### src/rtl/cache_op_sequencer.sv
// Operation sequencer for the cache controller: decodes one host command, starts the
// matching GET/UPSERT/DELETE unit, waits for it under a watchdog and returns a response.
module cache_op_sequencer #(
  parameter int KEY_W          = 32,
  parameter int VAL_W          = 64,
  parameter int TIMEOUT_CYCLES = 1024,
  parameter int CNT_W          = 16
) (
  input  logic             clk,
  input  logic             rst,
  input  logic             req_valid_i,
  output logic             req_ready_o,
  input  logic [2:0]       req_op_i,
  input  logic [KEY_W-1:0] req_key_i,
  input  logic [VAL_W-1:0] req_value_i,
  output logic             get_start_o,
  output logic             upsert_start_o,
  output logic             del_start_o,
  output logic [KEY_W-1:0] sub_key_o,
  output logic [VAL_W-1:0] sub_value_o,
  input  logic [1:0]       get_status_i,
  input  logic [1:0]       upsert_status_i,
  input  logic [1:0]       del_status_i,
  input  logic [VAL_W-1:0] get_rdata_i,
  output logic             resp_valid_o,
  input  logic             resp_ready_i,
  output logic             resp_error_o,
  output logic             resp_timeout_o,
  output logic [VAL_W-1:0] resp_rdata_o,
  output logic             busy_o,
  output logic [2:0]       state_o
);

  typedef enum logic [2:0] {
    ST_IDLE   = 3'd0,
    ST_GET    = 3'd1,
    ST_UPSERT = 3'd2,
    ST_DEL    = 3'd3,
    ST_ERR    = 3'd4
  } state_t;

  // Counter value seen in the last post-start cycle before the watchdog fires.
  localparam logic [CNT_W-1:0] TO_LAST =
    (TIMEOUT_CYCLES == 0) ? '0 : CNT_W'(TIMEOUT_CYCLES - 1);

  state_t             state_reg, state_next;
  logic               first_reg, first_next;
  logic [CNT_W-1:0]   cnt_reg, cnt_next;
  logic [KEY_W-1:0]   key_reg, key_next;
  logic [VAL_W-1:0]   value_reg, value_next;
  logic               resp_valid_reg, resp_valid_next;
  logic               resp_error_reg, resp_error_next;
  logic               resp_timeout_reg, resp_timeout_next;
  logic [VAL_W-1:0]   resp_rdata_reg, resp_rdata_next;
  logic [1:0]         act_status;
  logic               accept;
  logic               expire;

  always_ff @(posedge clk or posedge rst) begin
    if (rst) begin
      state_reg        <= ST_IDLE;
      first_reg        <= 1'b0;
      cnt_reg          <= '0;
      key_reg          <= '0;
      value_reg        <= '0;
      resp_valid_reg   <= 1'b0;
      resp_error_reg   <= 1'b0;
      resp_timeout_reg <= 1'b0;
      resp_rdata_reg   <= '0;
    end else begin
      state_reg        <= state_next;
      first_reg        <= first_next;
      cnt_reg          <= cnt_next;
      key_reg          <= key_next;
      value_reg        <= value_next;
      resp_valid_reg   <= resp_valid_next;
      resp_error_reg   <= resp_error_next;
      resp_timeout_reg <= resp_timeout_next;
      resp_rdata_reg   <= resp_rdata_next;
    end
  end

  assign req_ready_o = (state_reg == ST_IDLE) && !resp_valid_reg;
  assign accept      = req_valid_i && req_ready_o;
  assign expire      = (TIMEOUT_CYCLES != 0) && (cnt_reg == TO_LAST);

  // Only the unit owned by the current state is listened to.
  always_comb begin
    act_status = 2'b00;
    case (state_reg)
      ST_GET:    act_status = get_status_i;
      ST_UPSERT: act_status = upsert_status_i;
      ST_DEL:    act_status = del_status_i;
      default:   act_status = 2'b00;
    endcase
  end

  always_comb begin
    state_next        = state_reg;
    first_next        = first_reg;
    cnt_next          = cnt_reg;
    key_next          = key_reg;
    value_next        = value_reg;
    resp_valid_next   = resp_valid_reg;
    resp_error_next   = resp_error_reg;
    resp_timeout_next = resp_timeout_reg;
    resp_rdata_next   = resp_rdata_reg;

    case (state_reg)
      ST_IDLE: begin
        if (resp_valid_reg && resp_ready_i) begin
          resp_valid_next   = 1'b0;
          resp_error_next   = 1'b0;
          resp_timeout_next = 1'b0;
          resp_rdata_next   = '0;
        end
        if (accept) begin
          key_next   = req_key_i;
          value_next = req_value_i;
          first_next = 1'b1;
          cnt_next   = '0;
          case (req_op_i)
            3'b000: begin
              resp_valid_next   = 1'b1;
              resp_error_next   = 1'b0;
              resp_timeout_next = 1'b0;
              resp_rdata_next   = '0;
            end
            3'b001:  state_next = ST_GET;
            3'b010:  state_next = ST_UPSERT;
            3'b011:  state_next = ST_DEL;
            default: begin
              state_next        = ST_ERR;
              resp_valid_next   = 1'b1;
              resp_error_next   = 1'b1;
              resp_timeout_next = 1'b0;
              resp_rdata_next   = '0;
            end
          endcase
        end
      end

      ST_GET, ST_UPSERT, ST_DEL: begin
        first_next = 1'b0;
        // The start cycle ignores status; error outranks done, and any status outranks expiry.
        if (!first_reg) begin
          cnt_next = cnt_reg + CNT_W'(1);
          if (act_status[0]) begin
            state_next        = ST_ERR;
            resp_valid_next   = 1'b1;
            resp_error_next   = 1'b1;
            resp_timeout_next = 1'b0;
            resp_rdata_next   = '0;
          end else if (act_status[1]) begin
            state_next        = ST_IDLE;
            resp_valid_next   = 1'b1;
            resp_error_next   = 1'b0;
            resp_timeout_next = 1'b0;
            resp_rdata_next   = (state_reg == ST_GET) ? get_rdata_i : '0;
          end else if (expire) begin
            state_next        = ST_ERR;
            resp_valid_next   = 1'b1;
            resp_error_next   = 1'b1;
            resp_timeout_next = 1'b1;
            resp_rdata_next   = '0;
          end
        end
      end

      ST_ERR: begin
        if (resp_ready_i) begin
          state_next        = ST_IDLE;
          resp_valid_next   = 1'b0;
          resp_error_next   = 1'b0;
          resp_timeout_next = 1'b0;
          resp_rdata_next   = '0;
        end
      end

      default: state_next = ST_IDLE;
    endcase
  end

  assign get_start_o    = (state_reg == ST_GET)    && first_reg;
  assign upsert_start_o = (state_reg == ST_UPSERT) && first_reg;
  assign del_start_o    = (state_reg == ST_DEL)    && first_reg;
  assign sub_key_o      = key_reg;
  assign sub_value_o    = value_reg;
  assign resp_valid_o   = resp_valid_reg;
  assign resp_error_o   = resp_error_reg;
  assign resp_timeout_o = resp_timeout_reg;
  assign resp_rdata_o   = resp_rdata_reg;
  assign busy_o         = (state_reg != ST_IDLE);
  assign state_o        = state_reg;

endmodule

### config.mk
export PLATFORM = ihp-sg13g2
export DESIGN_NAME = cache_op_sequencer
export DESIGN_NICKNAME = d
export VERILOG_FILES = /design/src/rtl/cache_op_sequencer.sv
export SDC_FILE = /design/constraint.sdc
export NUM_CORES = 1
export LEC_CHECK = 0
export BUFFER_PORTS_ARGS = -buffer_cell sg13g2_buf_2
export CORE_UTILIZATION = 45
export DETAILED_ROUTE_END_ITERATION = 7
export PLACE_DENSITY = 0.8
export SYNTH_ARGS = -nofsm -noshare
export SYNTH_HDL_FRONTEND = slang
export SYNTH_SLANG_ARGS = --single-unit
### constraint.sdc
create_clock -name clk -period 4 [get_ports clk]
set_clock_uncertainty 0.1 [all_clocks]
set_input_delay 0.8 -clock clk [delete_from_list [all_inputs] [get_ports clk]]
set_output_delay 0.8 -clock clk [all_outputs]
set_load 0.01 [all_outputs]
* Yosys cells after proc, flatten, opt, wreduce, memory -nomap -nowiden
Index checks and enable logic that the tools add are counted.
** Operators by class
- Add/subtract/negate cells :: 1
- Equality and inequality tests :: 13
- Muxes and demuxes :: 46
- Reductions and logical operators :: 19
** Operators with widths (count)
- 64-bit 2-to-1 mux :: 9
- 64-bit one-hot mux with 3 select lines :: 1
- 16-bit 2-to-1 mux :: 2
- 16-bit one-hot mux with 2 select lines :: 1
- 1-bit 2-to-1 mux :: 19
- 3-bit 2-to-1 mux :: 6
- 16-bit by 1-bit adder with 16-bit output (second input constant) :: 1
- 16-bit by 10-bit == test with 1-bit output (second input constant) :: 1
- 3-bit by 2-bit == test with 1-bit output (second input constant) :: 4
- 3-bit one-hot mux with 4 select lines :: 1
- 1-bit one-hot mux with 3 select lines :: 3
- 3-bit one-hot mux with 3 select lines :: 1
- 2-bit != test (second input constant) :: 4
- 3-bit by 1-bit == test with 1-bit output (second input constant) :: 2
- 1-bit logical AND :: 6
- 3-bit zero test :: 2
- 2-bit one-hot mux with 3 select lines :: 1
- 3-bit nonzero test :: 2
- 3-bit OR reduction :: 2
- 5-bit AND reduction :: 1
- 4-bit != test (second input constant) :: 1
- 1-bit one-hot mux with 2 select lines :: 2
- 2-bit AND reduction :: 2
- 4-bit AND reduction :: 1
- other kinds (4) :: 4
** Storage, ports and cells
- Register bits :: 183
- Input port bits :: 173
- Output and inout port bits :: 171

* Logic depth before layout (Yosys ltp)
- Depth after elaboration :: 6
- Mapped depth :: 9
- Mapped depth without buffers :: 6

* Worst setup path after synthesis
OpenSTA, ideal clock, no wires.
- Path kind :: input-to-reg
- Start point :: input req_valid_i
- End point :: register cnt_reg[15]
- Arrival :: 1.576 ns
- Required time :: 3.776 ns
- Path slack :: 2.200 ns
- Stages :: 6
- Path through :: nor2b_2 > o21ai_1 > buf_4 > nor4_2 > nand4_1 > a21oi_1
** On the way
- Word-level cells in the longest chain between the ends :: 3
** Ends and longest elaborated chain
- start, declared :: RTL line 11 : input logic req_valid_i,
- 1-bit logical AND :: RTL line 84 : assign accept = req_valid_i && req_ready_o;
- 2-bit != test (no source line)
- 3-bit AND reduction (no source line)
- end signal, assigned :: RTL line 73 : cnt_reg <= cnt_next;
- end, declared :: RTL line 48 : logic [CNT_W-1:0] cnt_reg, cnt_next;
Every way passes these cells.
A chain may end at the register's enable or synchronous reset.

* Final worst setup path
- Start point :: input del_status_i[1]
- End point :: register resp_rdata_reg[15] (netlist: resp_rdata_o[15])
** On the way
- Word-level cells in the longest chain between the ends :: 5
- Elaborated cells on any way between the ends :: 7
** Ends and longest elaborated chain
- start, declared :: RTL line 23 : input logic [1:0] del_status_i,
- 2-bit one-hot mux with 3 select lines * :: RTL line 90 : case (state_reg)
- 64-bit 2-to-1 mux :: RTL line 154 : end else if (act_status[1]) begin
- 64-bit 2-to-1 mux :: RTL line 148 : if (act_status[0]) begin
- 64-bit 2-to-1 mux :: RTL line 146 : if (!first_reg) begin
- 64-bit one-hot mux with 3 select lines :: RTL line 109 : case (state_reg)
- end signal, assigned :: RTL line 79 : resp_rdata_reg <= resp_rdata_next;
- end, declared :: RTL line 54 : logic [VAL_W-1:0] resp_rdata_reg, resp_rdata_next;
Mark *: on every way between the ends. The rest lies on a longest branch, timed or not. The select of a mux whose other input is x is not followed.

==> flow_summary.yaml <==
routing:
  route.detailed.wl_per_inst_um: 30.64
  drt.antenna.violating_nets: 0
  route.metal3.wl_um: 14230
  metal4WireLength_um: 589
  via_count: 6160
  first_iteration_detailed_routing_drc_count: 375
  route.detailed.vias_per_inst: 5.641
  detail_route.drc_violations: 0
  route.layer.metal2.wl_um: 18620
  drt_pre_antenna_iters: 4
  routed_wirelength_um: 33460
die:
  well_tap_count: 0
  num_rows: 46
  core_area_sq_um: 30800
  dieWidth_um: 212.5
  design.portCount: 344
  dieHeight_um: 212.5
  die-area_sq_um: 45150
  floorplan.initialDensity_pct: 46.02
synthesis:
  synth_cell_type_count: 31
  synth_top_area_share_pct: 63.25
  syn-num-nets: 829
  ys_ff_latch: 183
  synth.avg_cell_area_sq_um: 21.61
  synth-warning-count: 1
  synthTopCellsByArea: "sg13g2_dfrbpq_1, sg13g2_mux2_1, sg13g2_o21ai_1"
  netlist_area_sq_um: 14170
  synth_seq_area_share_pct: 63.25
  synthesis.instances: 656
  synth_area_leader_cell: "sg13g2_dfrbpq_1"
cells_and_area:
  fin_nets: 1258
  antenna_cells_inserted: 0
  area_growth_pct: 32.45
  post_route_cells_drive_above_1_share_pct: 36.54
  most-common-layout-cells: "sg13g2_buf_2, sg13g2_dfrbpq_1, sg13g2_mux2_1"
  mostFrequentLayoutCell: "sg13g2_buf_2"
power_and_ir_drop:
  power.switching_fraction_pct: 22.45
  total_leakage_power_nw: 907.0
  p_comb_share_pct: 23.0
  clkPwrFrac_pct: 26.1
  power.net_switching_mw: 1.513
  cell_internal_pwr_mw: 5.227
  sequentialPowerShare_pct: 50.9
  vdd_ir_drop_max_v: 0.006169
  power.density_cell_area_nw_per_um2: 359.0
sta:
  rsz0062_at_grt: "false"
  final-max-slew-violation-count: 0
  fanout_violations: 1
  setup_viol_count_final: 0
  relSlewSlack_pct: 79.52
  timing_worst_slew_pin_value_ns: 0.5135
  hold_violations: 0
  maxClockFrequency_mhz: 440.0
  clock_period_minus_worst_slack_ns: 2.273
  min_period_over_period_pct: 56.81
  totalNegativeSetupSlack_ns: 0
  finalWorstSetupSlack_ns: 1.727
global_routing:
  grt_pass1_vias: 6480
  grt_pass1_wl_um: 48150
  maximum_number_of_pins_on_one_net_before_global_route_repair: 17
  globalRoute.totalOverflow: 0
  groute.usage.overall_pct: 9.499
  antenna_found_initial: 0
status:
  status: "finished, violations left"
  failed_checks: "max-fanout violations"
clock_tree:
  tritoncts_buffers: 49
  clk_transition_reported_paths_ns: 0.03
  clock-sinks: 183
  clock_tree_from_tritoncts: "done"
  cts.root.buffer_cell: "sg13g2_buf_8"
  cts-root-to-sink-buffers: 3
  cts_hold_buf: 0
  clk_latency_worst_skew_pair_ns: 0.37
  ctsHtreeMaxLevel: 5
  postCtsSetupRepairBufs: 0
  cts_resized: 0
place:
  place_worst_setup_slack_ns: 1.342
  gpl.final_weighted_congestion: 0.5308
  io_buffers: 343
  post_detailed_placement_half_perimeter_wirelength_um: 27220
worst_hold_path:
  hp-class: "reg2reg"
setup_path:
  timing.critical_path.to_type: "flip-flop"
  cp.arrival_ns: 2.42
  crit_path_max_incr_delay_ns: 0.45
  cp_data_required_time_ns: 4.15
  crit_path_frequent_cell: "sg13g2_buf_1"
  worstPathMaxFanout: 8
  setup.worst_path.class: "in2reg"
  critPathSlowestCell: "sg13g2_a221oi_1"
  timing.critical_path.from_type: "input pin"
  worstPathCellList: "buf_2 -> nor2_1 -> a21o_1 -> a21o_1 -> a221oi_1 -> buf_1 -> buf_1 -> buf_1 -> o21ai_1"
run:
  timing.max_cap.violations: 0
-- per-stage QoR --
step           power (mW)  util (%)  cells  hold slack (ns)  area, sq um
2_1_floorplan       4.452         -    656           0.1844        14180
3_3_place_gp        4.975     55.91   1034           0.1856        17220
3_5_place_dp        5.002     55.91   1034           0.1882        17220
4_1_cts             6.776     60.96   1092           0.1960        18770
5_1_grt             6.986     60.96   1092           0.2103        18770
6_report            6.740     60.96   1092           0.1934        18770
-- path summary, 6_finish.rpt --
check	cells past startpoint	slack [ns]	to	startpoint
worst max register to register	9	1.77	resp_rdata_o[15]	state_o[0]
worst max-delay path	9	1.73	resp_rdata_o[15]	del_status_i[1]
max in group asynchronous	6	2.30	resp_rdata_o[7]	rst
worst min register to register	2	0.19	resp_rdata_o[31]	resp_rdata_o[31]
worst min-delay path	2	0.19	resp_rdata_o[31]	resp_rdata_o[31]
min in group asynchronous	3	0.70	cnt_reg[3]	rst
-- power groups by stage --
stage / Sequential [mW] / Combinational, mW / Clock (mW)
after floorplan: 3.53 / 0.918 / 0
after global placement: 3.44 / 1.53 / 0
after detailed placement: 3.46 / 1.54 / 0
after CTS: 3.44 / 1.56 / 1.77
after global routing: 3.48 / 1.66 / 1.85
final: 3.43 / 1.55 / 1.76
-- cells in the mapped netlist --
cell type,number
sg13g2_inv_1,80
sg13g2_nand2b_1,7
sg13g2_mux2_1,100
sg13g2_xnor2_1,11
sg13g2_nand3_1,5
sg13g2_nor2b_1,6
sg13g2_mux4_1,1
sg13g2_nor3_1,6
sg13g2_nand3b_1,1
sg13g2_or2_1,3
sg13g2_buf_1,9
sg13g2_a221oi_1,6
sg13g2_inv_2,1
sg13g2_nor2b_2,1
sg13g2_nor2_2,1
sg13g2_buf_8,18
sg13g2_nor2_1,19
sg13g2_a21o_1,6
sg13g2_nor4_2,1
sg13g2_dfrbpq_1,183
sg13g2_and3_1,4
sg13g2_nand2_1,75
sg13g2_buf_4,3
sg13g2_and2_1,5
sg13g2_nand4_1,4
sg13g2_a22oi_1,1
sg13g2_or3_1,2
sg13g2_a21oi_1,6
sg13g2_o21ai_1,77
sg13g2_buf_2,5
sg13g2_nor4_1,9
-- worst max-delay path: cells and delay by family --
family | cells | cell delay (ns)
and+or+nand+nor | 1 | 0.08
buffers and inverters | 4 | 0.72
AOI/OAI and AO/OA | 4 | 0.82
-- cell families (layout without fill, tap and decap cells) --
kind of cell / Yosys count / in the layout / share of synthesized area [%]
AO/OA/AOI/OAI: 96 / 96 / 6.541
XOR/XNOR: 11 / 11 / 1.126
buffers and inverters: 116 / 552 / 7.207
flip-flops: 183 / 183 / 63.25
multiplexers: 101 / 101 / 13.07
AND/OR/NAND/NOR: 149 / 149 / 8.807
-- metal layers --
layer | GRT usage [%] | part of all wire (%) | vias to the layer above
Metal1 | - | - | 3190
Metal3 | 14.46 | 43 | 106
Metal4 | 0 | 1.8 | 2
Metal5 | 0 | 0.045 | -
Metal2 | 24.60 | 56 | 2862
-- final cells by class --
class                           instances  area (sq um)
Fill cell                            1488         12020
Clock inverter                          9         48.99
Clock buffer                           49          1504
Sequential cell                       183          8965
Multi-Input combinational cell        357          4188
Inverter                               81         444.5
Timing Repair Buffer                  413          3623
No activity file was read; power rests on OpenSTA's default activity.
